`src/rtl/mem_stage_hs.sv`:
```
// Memory pipeline stage: 1-cycle pass-through for ALU ops, valid/ready request plus response
// handshake for loads/stores. Define MEM_TIMEOUT_EN to add the bus-error watchdog.
module mem_stage_hs #(
    parameter int               DATA_W         = 32,
    parameter int               TGT_W          = 5,
    parameter int               EXC_W          = 8,
    parameter int               TIMEOUT_CYCLES = 255,
    parameter logic [EXC_W-1:0] BUS_ERR_EXC    = EXC_W'(8'h0B)
) (
    input  logic                clk,
    input  logic                rst,
    input  logic                clk_en,
    input  logic                halt,
    input  logic                flush,
    input  logic                bubble_in,
    input  logic [TGT_W-1:0]    tgt_in,
    input  logic [DATA_W-1:0]   result_in,
    input  logic [DATA_W-1:0]   addr_in,
    input  logic [EXC_W-1:0]    exc_in,
    input  logic                mem_re_in,
    input  logic [DATA_W/8-1:0] mem_we_in,
    input  logic [DATA_W-1:0]   store_data_in,
    output logic                bubble_out,
    output logic [TGT_W-1:0]    tgt_out,
    output logic [DATA_W-1:0]   result_out,
    output logic [DATA_W-1:0]   addr_out,
    output logic [EXC_W-1:0]    exc_out,
    output logic                stall_out,
    output logic                mreq_valid,
    input  logic                mreq_ready,
    output logic [DATA_W-1:0]   mreq_addr,
    output logic [DATA_W/8-1:0] mreq_we,
    output logic [DATA_W-1:0]   mreq_wdata,
    input  logic                mresp_valid,
    input  logic [DATA_W-1:0]   mresp_data
);

    typedef enum logic [1:0] {S_IDLE, S_REQ, S_WAIT, S_DRAIN} state_t;

    state_t            state;
    logic [TGT_W-1:0]  hold_tgt;
    logic [DATA_W-1:0] hold_result;
    logic              hold_store;
    logic              is_mem_op;

    // A zero bus-error code would be indistinguishable from "no exception".
    if (DATA_W % 8 != 0 || TIMEOUT_CYCLES < 1 || BUS_ERR_EXC == '0) begin : g_bad_cfg
        $error("mem_stage_hs: invalid parameter set");
    end

    assign is_mem_op = !bubble_in && (exc_in == '0) && (mem_re_in || (mem_we_in != '0));
    assign stall_out = (state != S_IDLE);

`ifdef MEM_TIMEOUT_EN
    localparam int WD_W = (TIMEOUT_CYCLES > 1) ? $clog2(TIMEOUT_CYCLES) : 1;
    logic [WD_W-1:0] wd_cnt;
`endif

    // NOTE: all state below uses non-blocking assignments so every register samples pre-edge values.
    always_ff @(posedge clk) begin
        if (rst) begin
            state       <= S_IDLE;
            bubble_out  <= 1'b1;
            tgt_out     <= '0;
            result_out  <= '0;
            addr_out    <= '0;
            exc_out     <= '0;
            mreq_valid  <= 1'b0;
            mreq_addr   <= '0;
            mreq_we     <= '0;
            mreq_wdata  <= '0;
            hold_tgt    <= '0;
            hold_result <= '0;
            hold_store  <= 1'b0;
`ifdef MEM_TIMEOUT_EN
            wd_cnt      <= '0;
`endif
        end else if (clk_en) begin
            case (state)
                S_IDLE: begin
                    if (halt || flush || bubble_in || is_mem_op) begin
                        bubble_out <= 1'b1;
                        tgt_out    <= '0;
                        result_out <= '0;
                        addr_out   <= '0;
                        exc_out    <= '0;
                    end else begin
                        bubble_out <= 1'b0;
                        tgt_out    <= tgt_in;
                        result_out <= result_in;
                        addr_out   <= addr_in;
                        exc_out    <= exc_in;
                    end
                    if (!halt && !flush && is_mem_op) begin
                        hold_tgt    <= tgt_in;
                        hold_result <= result_in;
                        hold_store  <= (mem_we_in != '0);
                        mreq_addr   <= addr_in;
                        mreq_we     <= mem_we_in;
                        mreq_wdata  <= store_data_in;
                        mreq_valid  <= 1'b1;
                        state       <= S_REQ;
                    end
                end
                S_REQ: begin
                    // Once accepted, the response must still be absorbed even if flushed.
                    if (mreq_ready) begin
                        mreq_valid <= 1'b0;
                        state      <= flush ? S_DRAIN : S_WAIT;
`ifdef MEM_TIMEOUT_EN
                        wd_cnt     <= '0;
`endif
                    end else if (flush) begin
                        mreq_valid <= 1'b0;
                        state      <= S_IDLE;
                    end
                end
                S_WAIT: begin
                    if (flush) begin
                        state <= S_DRAIN;
                    end else if (mresp_valid) begin
                        bubble_out <= 1'b0;
                        tgt_out    <= hold_tgt;
                        result_out <= hold_store ? hold_result : mresp_data;
                        addr_out   <= mreq_addr;
                        exc_out    <= '0;
                        state      <= S_IDLE;
                    end
`ifdef MEM_TIMEOUT_EN
                    else if (wd_cnt == WD_W'(TIMEOUT_CYCLES - 1)) begin
                        bubble_out <= 1'b0;
                        tgt_out    <= hold_tgt;
                        result_out <= '0;
                        addr_out   <= mreq_addr;
                        exc_out    <= BUS_ERR_EXC;
                        state      <= S_DRAIN;
                    end else begin
                        wd_cnt <= wd_cnt + WD_W'(1);
                    end
`endif
                end
                S_DRAIN: begin
                    bubble_out <= 1'b1;
                    tgt_out    <= '0;
                    result_out <= '0;
                    addr_out   <= '0;
                    exc_out    <= '0;
                    if (mresp_valid) state <= S_IDLE;
                end
                default: state <= S_IDLE;
            endcase
        end
    end

endmodule
```
`config.mk`:
```
export PLATFORM = ihp-sg13g2
export DESIGN_NAME = mem_stage_hs
export DESIGN_NICKNAME = d
export VERILOG_FILES = /design/src/rtl/mem_stage_hs.sv
export SDC_FILE = /design/constraint.sdc
export NUM_CORES = 1
export LEC_CHECK = 0
export BUFFER_PORTS_ARGS = -buffer_cell sg13g2_buf_1
export CAP_MARGIN = 20
export CORE_MARGIN = 24
export CORE_UTILIZATION = 55
export DETAILED_ROUTE_END_ITERATION = 8
export PLACE_DENSITY = 0.88
export SLEW_MARGIN = 25
export SYNTH_ARGS = -nofsm -noshare
export SYNTH_HDL_FRONTEND = slang
export SYNTH_SLANG_ARGS = --single-unit
```
`constraint.sdc`:
```
create_clock -name clk -period 2.8 [get_ports clk]
set_input_delay 0.56 -clock clk [delete_from_list [all_inputs] [get_ports clk]]
set_output_delay 0.56 -clock clk [all_outputs]
set_load 0.02 [all_outputs]
```
Yosys cells after proc, flatten, opt, wreduce, memory -nomap -nowiden
Cells that the tools add are included. W data, S select, Z words.

Add/subtract/negate cells: 0. Order comparisons: 0. Eq/ne operators: 7. $mul: 0. Reductions and logical operators: 21. Shifts and indexed selects: 0. Bitwise operators: 0. Multiplexer cells: 32. Divide/modulo/power cells: 0.

Operator list (count): $mux W32 (7); $pmux W32 S3 (2); $mux W8 (3); $pmux W8 S3 (1); $mux W5 (3); $pmux W5 S3 (1); $mux W2 (5); $logic_not A8 Y1 (1); $pmux W2 S4 (1); $reduce_and A4 Y1 (2); $mux W1 (7); $ne A2 B2 Y1 const B (3); $reduce_and A3 Y1 (2); $eq A2 B2 Y1 const B (2); $logic_and A1 B1 Y1 (4); $logic_or A1 B1 Y1 (4); $reduce_bool A2 Y1 (2); $reduce_bool A4 Y1 (1); $logic_not A1 Y1 (3); $ne A3 B3 Y1 const B (1); $pmux W1 S3 (1); $reduce_bool A3 Y1 (1); $eq A2 B1 Y1 const B (1); $logic_not A2 Y1 (1); $pmux W1 S2 (1).

Bits of input ports: 154. Bits in registers: 187. Logic and storage cells: 73. Output and inout port bits: 148. Memories: 0. RAM bits: 0. ROM bits: 0. Bits in latches: 0.

Logic depth before layout (Yosys ltp)
Gate-level depths: netlist of the first run.

Depth in word-level cells: 6. Mapped depth: 10. Gate-level depth less buffers: 5.

Worst setup path after synthesis of the first run
OpenSTA, ideal clock, no wires.

Path kind: in2reg. Start point: input port bubble_in. End point: register result_out[0]. Path slack: 1.206 ns. Stages on the path: 7. Library setup time: 0.131 ns. Buffers on the path: 2. Required time: 2.669 ns. Arrival: 1.464 ns. Path through: or4_1 nor4_2 a21oi_2 buf_16 buf_16 a221oi_1 nor3_2.

Word-level cells in the longest chain between the ends: 6. Elaborated cells on any way between the ends: 7.

Ends and longest elaborated chain: from (decl) (RTL line 15) `input logic bubble_in,`; $logic_not A1 Y1 (RTL line 51) `assign is_mem_op = !bubble_in && (exc_in == '0) && (mem_re_in || (mem_we_in != '0));`; $logic_and A1 B1 Y1 (2 in series) (RTL line 51); $logic_or A1 B1 Y1 (*) (RTL line 81) `if (halt || flush || bubble_in || is_mem_op) begin`; $mux W32 (*) (RTL line 81); $pmux W32 S3 (*) (RTL line 79) `case (state)`; to (signal assigned) (RTL line 90) `result_out <= result_in;`; to (signal assigned) (RTL line 124) `result_out <= hold_store ? hold_result : mresp_data;`; to (decl) (RTL line 25) `output logic [DATA_W-1:0] result_out,`.

Mark *: on every way between the ends. The rest lies on a longest branch, timed or not. A chain may end at the register's enable or synchronous reset.

Worst setup path after layout of the first run
Start point: input port bubble_in. End point: register mreq_wdata[20].

Word-level cells in the longest chain between the ends: 5.

Ends and longest elaborated chain: $logic_not A1 Y1 (RTL line 51); $logic_and A1 B1 Y1 (2 in series) (RTL line 51); $logic_and A1 B1 Y1 (RTL line 94) `if (!halt && !flush && is_mem_op) begin`; $reduce_and A3 Y1 (no source line); to (signal assigned) (RTL line 100) `mreq_wdata <= store_data_in;`; to (decl) (RTL line 33) `output logic [DATA_W-1:0] mreq_wdata,`.

Every way passes these cells.

==> impl_results.md, run 1 <==
- Detailed-routing iteration count for the pre-antenna-repair pass: 5
- Worst Setup End Kind: flip-flop
- Number of hold-slack violations in the final timing report: 0
- Instance count along the most critical hold path: 2
- Critical R2R Capture: mreq_wdata[20]
- Top-level port count: 302
- Startpoint of the lowest-slack register-to-register path: state[1]
- Pre-CTS setup slack: 0.618 ns
- Count of different cell masters after synthesis: 28
- Pins over their fanout limit: 1
- Max-cap violations: 0
- Multi-input logic area: 6130 um^2
- Tap Cells: 0
- Worst-path cell chain: buf_1 -> or4_1 -> nor4_2 -> and3_1 -> buf_1 -> buf_1 -> nand2_1 -> a21oi_1
- CP arrival: 2.09 ns
- Final Instance Area: 21400 um^2
- Top cell by count, worst path: sg13g2_buf_1
- Remaining DRCs: 0
- Relative area change from synthesis to final layout: 29.4%
- Worst min path class: flip-flop to flip-flop
- Unrepaired setup endpoints after global routing: no
- Clock buffers created by TritonCTS: between 40 and 50
- Number of inserted diodes: 0
- Longest individual stage delay on the worst path: ~0.35 ns
- Post-detailed-placement cell area: 19900 um^2
- Global-route usage over all layers: 0.111
- Final Skew: 0.00469 ns
- Via density per instance: 5.62
- Share of the synthesized area in the top cell type: 0.554
- Grt ovf: 0
- Vias in the first global route: 8675
- Die Wd: ~220 um
- Clock-pin transition on the worst setup and hold timing paths: 0.03 ns
- Placed insts: 1430
- DRT iter0 DRCs: 608
- CTS tree: built
- Height of the chip: around 220 um
- Global-route wire length before repair: about 62000 um
- Synth warnings: 1
- Clock network latency to the later pin of the worst-skew pair: 0.37 ns
- Pleak: 623 nW
- Minimum setup slack in the final design: 0.954 ns
- Total area of sequential cells: 9160 um^2
- Peak VDD IR: 0.0109 V
- Fin. max-slew vios: 0
- Std-Cell Rows: 45
- Gpl congestion: 0.583
- Type of element launching the critical path: input pin
- Initial standard-cell utilization of the core: 0.561
- Count of hold-fix buffers inserted at cts: 0
- Final TNS setup: 0 ns
- Core box area: 29500 um^2
- Area of the die: 49000 um^2
- Violated checks: fanout limit
- Number of nets with antenna violations after detailed routing: 0
- Final cell count without fillers: 1484
- Fill cell total of the finished layout: approximately 1300
- Hold path endpoint: mreq_wdata[8]
- Resize count post-CTS: 0
- Cell count after synthesis: around 900
- Cell with the biggest individual delay on the critical path: sg13g2_and3_1
- Average size of a mapped cell: 18.4 um^2
- Post-detail-place hpwl: 33600 um
- Commonest cells after routing, fill and taps aside: sg13g2_buf_1 (426), sg13g2_nand2_1 (220), sg13g2_dfrbpq_1 (187), sg13g2_tiehi (187), sg13g2_a21oi_1 (117)
- Final critical-path share of the clock period: 0.659
- Average detailed-routed wire length per instance: 27.6 um
- Total chip power: 6.55 mW
- Clock root cell: sg13g2_buf_8
- Largest net degree at the start of global routing: 17
- Crit path kind: input pin to flip-flop
- Count of final setup violators: 0
- Bufs and invs on worst path: 3
- Bufs on Longest Clock Path: 3
- Total wire length after detailed routing: 41000 um
- # nets final: 1635
- Setup fix buffers added after clock tree synthesis: 0
- Total of flip-flops plus latches after synthesis: 187
- Mapped cell area: 16500 um^2
- Depth of the worst register-to-register path: 7
- Sequential share of the synthesized area: 0.554
- Min cycle time layout: 1.85 ns
- Leading area contributor after synthesis: sg13g2_dfrbpq_1
- Max Fclk: 542 MHz
- Data required time of the worst path: just over 3 ns
- R2R Setup Slk: ~1.1 ns
- Antenna violations before repair: 0
- Power Density: 306 nW/um^2
- Status: finished with violations
- Relative slew slack: 0.815
- Cell family contributing the most delay on the critical path: simple AND/OR/NAND/NOR gates
- Critical path fanouts, max: 8
- Critical hold path startpoint: mreq_wdata[8]
- Worst Tran Pin Value: 0.463 ns
- Fraction of the core area covered by cells at the end of the flow: 0.725
- Number of buffers inserted by port buffering: between 300 and 400
- CTS H-tree lvls: 5
- Clock tree sinks: 187
- Total number of vias: 8344
- Hold slack final: between 0.2 and 0.3 ns
- Ratio of cells with drive above 1 in the final layout: 0.0687
- Most common library cell in the layout ignoring fill and taps: sg13g2_buf_1
- Top area cells in the synthesized netlist: sg13g2_dfrbpq_1 (55%), sg13g2_nand2_1 (9.7%), sg13g2_a21oi_1 (6.4%), sg13g2_a221oi_1 (6.2%), sg13g2_nor3_2 (4.2%)
-- routing by layer --
layer / vias up / track usage / wire length [um]
Metal5: - / 0 / 17
Metal4: 4 / 0.000723 / 1450
Metal3: 281 / 0.174 / 18100
Metal2: 3801 / 0.282 / 21500
Metal1: 4258 / - / -
-- synthesized netlist by cell type --
cell,n
sg13g2_xor2_1,1
sg13g2_nand3_1,12
sg13g2_a21oi_1,117
sg13g2_buf_4,8
sg13g2_nor4_2,2
sg13g2_or3_1,1
sg13g2_buf_1,36
sg13g2_and2_1,1
sg13g2_nor3_2,43
sg13g2_buf_8,8
sg13g2_a21oi_2,1
sg13g2_inv_1,4
sg13g2_mux2_1,32
sg13g2_nand2b_1,3
sg13g2_or2_1,2
sg13g2_a221oi_1,71
sg13g2_tiehi,1
sg13g2_nor2b_1,3
sg13g2_buf_2,25
sg13g2_nor2_1,75
sg13g2_nand2_1,220
sg13g2_inv_2,1
sg13g2_or4_1,2
sg13g2_o21ai_1,2
sg13g2_buf_16,9
sg13g2_and3_1,2
sg13g2_nor3_1,29
sg13g2_dfrbpq_1,187
-- worst reg2reg max path: stages (launching register included) --
cell and delay (ns):
sg13g2_dfrbpq_1 0.23, sg13g2_nor2_1 0.18, sg13g2_and3_1 0.19, sg13g2_and3_1 0.30
sg13g2_buf_1 0.23, sg13g2_buf_1 0.22, sg13g2_nand2_1 0.11, sg13g2_a21oi_1 0.09
-- registers in the layout, indices dropped and copies added, names as in the netlist --
signal       cells
hold_tgt         5
result_out      32
addr_out        32
mreq_valid       1
tgt_out          5
mreq_we          4
mreq_wdata      32
state            2
hold_store       1
exc_out          8
mreq_addr       32
bubble_out       1
hold_result     32
-- area by class of cell --
cell class / count / share of cell area
multi-input combinational: 619 / 0.287
clock inverter: 5 / 0.00127
inverter: 5 / 0.00136
clock buffer: 49 / 0.0703
timing repair buffer: 432 / 0.149
sequential: 187 / 0.428
tie: 187 / 0.0635
-- logic make-up after synthesis --
group / Yosys count / share of synthesized area
and+or+nand+nor: 395 / 0.206
buffers and inverters: 91 / 0.0744
AOI/OAI and AO/OA: 191 / 0.129
other: 1 / 0.000439
muxes: 32 / 0.0351
DFF: 187 / 0.554
xor gates and xnor gates: 1 / 0.000878
-- how the worst max path moves through the flow --
stage,from,end,slack [ns],cells after the start
global route,bubble_in,mreq_wdata[20],0.84,8
finish,bubble_in,mreq_wdata[20],0.95,8
CTS,bubble_in,mreq_wdata[20],0.99,8
floorplan,bubble_in,result_out[0],1.21,7
global placement,bubble_in,mreq_wdata[14],0.70,9
detailed placement,bubble_in,mreq_wdata[20],0.62,8
-- power breakdown --
group          internal, mW  switching, mW
sequential             3.68         0.0171
combinational         0.114          0.222
clock                  1.70          0.820
Power figures use the tool's default switching activity.
==> inputs of run 2 (changes only) <==
Settings changed: CORE_UTILIZATION 55 to 48, PLACE_DENSITY 0.88 to 0.81.
Clock period 2.8 ns to 1.65 ns, I/O delays scaled along.
==> impl_results.md, run 2 (synthesis gave the netlist of run 1 again) <==
- Final critical-path share of the clock period: 0.885
- Height of the chip: 234 um
- Relative slew slack: 0.874
- CTS tree: built
- Sequential fraction of design power: 0.561
- Relative area change from synthesis to final layout: 32.3%
- Power Density: approximately 510 nW/um^2
- # nets final: approximately 1600
- Number of hold-slack violations in the final timing report: 0
- Worst Setup End Kind: flip-flop
- Post-detail-place hpwl: between 30000 and 40000 um
- Antenna violations before repair: 0
- Global-route usage over all layers: 0.101
- Critical R2R Capture: mreq_we[1]
- Remaining DRCs: 0
- Fin. max-slew vios: 0
- Clock-pin transition on the worst setup and hold timing paths: 0.03 ns
- Worst Tran Pin Value: 0.315 ns
- Switching power total: 1.84 mW
- Gpl congestion: 0.579
- Total number of vias: 8254
- Average detailed-routed wire length per instance: 28.2 um
- Most common library cell in the layout ignoring fill and taps: sg13g2_buf_1
- Total wire length after detailed routing: ~42000 um
- Std-Cell Rows: 48
- Pleak: ~860 nW
- Core box area: 33600 um^2
- R2R Setup Slk: 0.19 ns
- Worst min path class: input pin to flip-flop
- Detailed-routing iteration count for the pre-antenna-repair pass: 4
- Number of nets with antenna violations after detailed routing: 0
- Instance count along the most critical hold path: 3
- Status: finished with violations
- Hold path endpoint: mreq_wdata[2]
- Internal Power: between 9 and 10 mW
- Unrepaired setup endpoints after global routing: no
- Type of element launching the critical path: flip-flop
- Clock network power share: 0.386
- Clock buffers created by TritonCTS: 49
- Area of the die: approximately 55000 um^2
- Global-route wire length before repair: 63200 um
- Crit path kind: flip-flop to flip-flop
- Critical path fanouts, max: 8
- Number of buffers inserted by port buffering: around 300
- Clock root cell: sg13g2_buf_8
- Clock tree sinks: ~190
- Largest net degree at the start of global routing: 17
- Top-level port count: 302
- Resize count post-CTS: 0
- Fraction of the core area covered by cells at the end of the flow: 0.651
- CTS H-tree lvls: 5
- Max Fclk: 685 MHz
- Minimum setup slack in the final design: ~0.19 ns
- Count of final setup violators: 0
- Min cycle time layout: 1.46 ns
- Critical hold path startpoint: store_data_in[2]
- Grt ovf: 0
- CP arrival: 1.70 ns
- Data required time of the worst path: ~1.9 ns
- Depth of the worst register-to-register path: 8
- Commonest cells after routing, fill and taps aside: sg13g2_buf_1 (393), sg13g2_nand2_1 (220), sg13g2_dfrbpq_1 (187), sg13g2_tiehi (187), sg13g2_a21oi_1 (117)
- Count of hold-fix buffers inserted at cts: 0
- DRT iter0 DRCs: 452
- Vias in the first global route: 8725
- Die Wd: 234 um
- Final Skew: 0.00713 ns
- Setup fix buffers added after clock tree synthesis: 0
- Initial standard-cell utilization of the core: 0.492
- Via density per instance: 5.52
- Pins over their fanout limit: 1
- Clock network latency to the later pin of the worst-skew pair: 0.37 ns
- Bufs on Longest Clock Path: 3
- Violated checks: fanout limit
- Peak VDD IR: 0.0133 V
- Number of inserted diodes: 0
- Tap Cells: 0
- Max-cap violations: 0
- Startpoint of the lowest-slack register-to-register path: state[1]
- Combinational power share: 0.053
- Ratio of cells with drive above 1 in the final layout: 0.0983
- Pre-CTS setup slack: -0.0637 ns
- Switching power as a share of total power: 0.164
run 2: cell count changes in the layout (fill, tap and decap cells not counted), sizes merged:
cell and delta:
buf +12
run 2: worst max-delay path: stages (launching register included):
cell and delay (ns):
sg13g2_dfrbpq_1 0.24, sg13g2_nor2_1 0.15, sg13g2_and3_1 0.18, sg13g2_and3_1 0.19, sg13g2_buf_8 0.12, sg13g2_buf_2 0.09, sg13g2_buf_1 0.16, sg13g2_nand2_1 0.09
sg13g2_a21oi_1 0.09
run 2: power groups by stage:
| stage | Combinational (mW) | Clock, mW | Sequential [mW] |
|---|---|---|---|
| floorplan | 0.291 | 0 | 6.37 |
| global placement | 0.572 | 0 | 6.32 |
| detailed placement | 0.583 | 0 | 6.32 |
| CTS | 0.586 | 4.36 | 6.27 |
| global route | 0.655 | 4.54 | 6.27 |
| finish | 0.594 | 4.31 | 6.27 |
run 2: area by class of cell:
| cell class | instances | area, um^2 |
|---|---|---|
| Clock buffer | 49 | 1500 |
| Sequential cell | 187 | 9160 |
| Tie cell | 187 | 1360 |
| Timing Repair Buffer | 444 | 3660 |
| Fill cell | 1690 | 11700 |
| Multi-Input combinational cell | 619 | 6130 |
| Clock inverter | 5 | 27.2 |
| Inverter | 5 | 29.0 |
run 2: worst max path at each step:
stage	from	endpoint	slack, ns	cells past startpoint
after floorplan	bubble_in	result_out[0]	0.29	7
after global placement	bubble_in	mreq_we[3]	0.04	10
after detailed placement	bubble_in	mreq_we[1]	-0.06	9
after CTS	state[1]	addr_out[3]	0.19	6
after global routing	state[1]	mreq_wdata[31]	0.08	8
final	state[1]	mreq_we[1]	0.19	8
run 2: per-stage QoR:
step / setup TNS [ns] / cell area (um^2) / std cells / power, mW / hold slack, ns
2_1_floorplan: 0 / 17900 / 1084 / 6.66 / 0.273
3_3_place_gp: 0 / 20300 / 1440 / 6.89 / 0.277
3_5_place_dp: -0.407 / 20300 / 1441 / 6.91 / 0.286
4_1_cts: 0 / 21900 / 1495 / 11.2 / 0.103
5_1_grt: 0 / 21900 / 1496 / 11.5 / 0.101
6_report: 0 / 21900 / 1496 / 11.2 / 0.131
run 2: metal layers:
layer,wire length [um],GRT usage
Metal2,21900,0.253
Metal4,1420,0.00248
Metal3,18900,0.160
Metal5,0,0
==> inputs of run 3 (changes only) <==
Settings changed: CORE_UTILIZATION 48 to 53, PLACE_DENSITY 0.81 to 0.85.
Clock period 1.65 ns to 1.5 ns, I/O delays scaled along.
==> impl_results.md, run 3 (synthesis gave the netlist of run 1 again) <==
- Worst Tran Pin Value: about 0.23 ns
- Gpl congestion: 0.607
- Clock network latency to the later pin of the worst-skew pair: around 0.37 ns
- Startpoint of the lowest-slack register-to-register path: state[0]
- Pins over their fanout limit: 1
- Crit path kind: flip-flop to flip-flop
- # nets final: 1670
- Switching power as a share of total power: 0.164
- Worst-path cell chain: nor2_1 -> and3_1 -> and3_1 -> buf_8 -> buf_8 -> buf_8 -> nand2_1 -> a21oi_1
- Number of inserted diodes: 0
- Power Density: 553 nW/um^2
- Top-level port count: around 300
- Final critical-path share of the clock period: 0.891
- Fraction of the core area covered by cells at the end of the flow: 0.726
- Critical R2R Capture: hold_result[11]
- Ratio of cells with drive above 1 in the final layout: 0.106
- Critical hold path startpoint: store_data_in[29]
- CTS H-tree lvls: 5
- Combinational power share: 0.053
- Bufs on Longest Clock Path: 3
- Total wire length after detailed routing: 42000 um
- Count of hold-fix buffers inserted at cts: 0
- Initial standard-cell utilization of the core: 0.540
- Clock network power share: 0.385
- Sequential fraction of design power: 0.561
- Clock tree sinks: about 190
- Via density per instance: between 5 and 6
- Total chip power: 12.3 mW
- Placed insts: 1465
- Resize count post-CTS: 0
- Vias in the first global route: 8697
- Clock-pin transition on the worst setup and hold timing paths: 0.03 ns
- Worst Setup End Kind: flip-flop
- Clock buffers created by TritonCTS: 49
- R2R Setup Slk: 0.16 ns
- Detailed-routing iteration count for the pre-antenna-repair pass: 4
- Area of the die: just over 50000 um^2
- Relative slew slack: 0.909
- Number of nets with antenna violations after detailed routing: 0
- Type of element launching the critical path: flip-flop
- Violated checks: fanout limit
- Global-route usage over all layers: 0.109
- Clock root cell: sg13g2_buf_8
- Remaining DRCs: 0
- CP arrival: 1.56 ns
- Depth of the worst register-to-register path: 8
- Fill cell total of the finished layout: around 1400
- Commonest cells after routing, fill and taps aside: sg13g2_buf_1 (402), sg13g2_nand2_1 (220), sg13g2_dfrbpq_1 (187), sg13g2_tiehi (187), sg13g2_a21oi_1 (117)
- Top cell by count, worst path: sg13g2_buf_8
- Core box area: between 30000 and 40000 um^2
- Setup fix buffers added after clock tree synthesis: 0
- DRT iter0 DRCs: 444
- Average detailed-routed wire length per instance: 27.7 um
- Switching power total: ~2 mW
- Count of final setup violators: 0
- Final TNS setup: 0 ns
- Die Wd: 225 um
- Fin. max-slew vios: 0
- Number of buffers inserted by port buffering: 301
- Max-cap violations: 0
- Crit path from: state[0]
- Post-detail-place hpwl: 34500 um
- Most common library cell in the layout ignoring fill and taps: sg13g2_buf_1
- Number of hold-slack violations in the final timing report: 0
- Cell with the biggest individual delay on the critical path: sg13g2_dfrbpq_1
- Min cycle time layout: 1.34 ns
- Unrepaired setup endpoints after global routing: no
- Std-Cell Rows: 46
- Grt ovf: 0
- Final cell count without fillers: 1519
- Pleak: 674 nW
- Antenna violations before repair: 0
- Relative area change from synthesis to final layout: 34.5%
- Tap Cells: 0
- Longest individual stage delay on the worst path: between 0.2 and 0.25 ns
- Data required time of the worst path: 1.72 ns
- Largest net degree at the start of global routing: 17
- Critical path fanouts, max: 8
- Total number of vias: 8513
- Final Skew: 0.00576 ns
- Internal Power: 10.3 mW
- Global-route wire length before repair: between 60000 and 70000 um
- Worst min path class: input pin to flip-flop
- CTS tree: built
- Height of the chip: 225 um
- Max Fclk: about 750 MHz
- End point of the critical path: hold_result[11]
- Peak VDD IR: roughly 0.012 V
- Status: finished with violations
[run 3: changes by cell type in the layout (fill, tap and decap cells not counted), sizes merged]
cell	change
buf	+23
[run 3: layer usage]
metal	global-route usage	part of all wire	wire [um]
Metal4	0.00440	0.043	1810
Metal2	0.274	0.51	21600
Metal5	0	0.00081	34
Metal3	0.170	0.44	18600
[run 3: critical path, delay by kind of cell, from the launching register on]
family                 cells  cell delay [ns]
and+or+nand+nor            4             0.55
buffers and inverters      3             0.28
AOI/OAI and AO/OA          1             0.12
DFF                        1             0.24
[run 3: worst min-delay path by stage]
stage	endpoint	slack [ns]	depth (start not counted)
detailed placement	mreq_wdata[5]	0.28	2
global placement	mreq_we[2]	0.28	2
finish	mreq_wdata[29]	0.10	3
floorplan	hold_result[0]	0.27	2
global route	mreq_wdata[20]	0.08	3
CTS	mreq_wdata[29]	0.08	3
[run 3: power groups by stage]
stage / sequential (mW) / clock, mW / combinational [mW]
5_1_grt: 6.90 / 4.99 / 0.722
6_report: 6.90 / 4.74 / 0.658
2_1_floorplan: 7.01 / 0 / 0.320
3_5_place_dp: 6.96 / 0 / 0.638
4_1_cts: 6.90 / 4.77 / 0.644
3_3_place_gp: 6.95 / 0 / 0.623
[run 3: layout make-up]
class	instances	area (um^2)	share of cell area
flip-flops and latches	187	9160	0.412
multi-input cells	619	6130	0.276
repair buffers	467	4020	0.181
clock buffers	49	1500	0.0677
tie cells	187	1360	0.0611
inverters	5	29.0	0.00131
clock inverters	5	27.2	0.00122
[run 3: metrics by stage]
stage,cell area (um^2),hold slack [ns],worst slack [ns]
6_report,22200,0.102,0.163
2_1_floorplan,17900,0.273,0.166
4_1_cts,22200,0.0783,0.0884
3_5_place_dp,20700,0.285,-0.0861
3_3_place_gp,20700,0.277,-0.0181
5_1_grt,22200,0.0750,0.0678
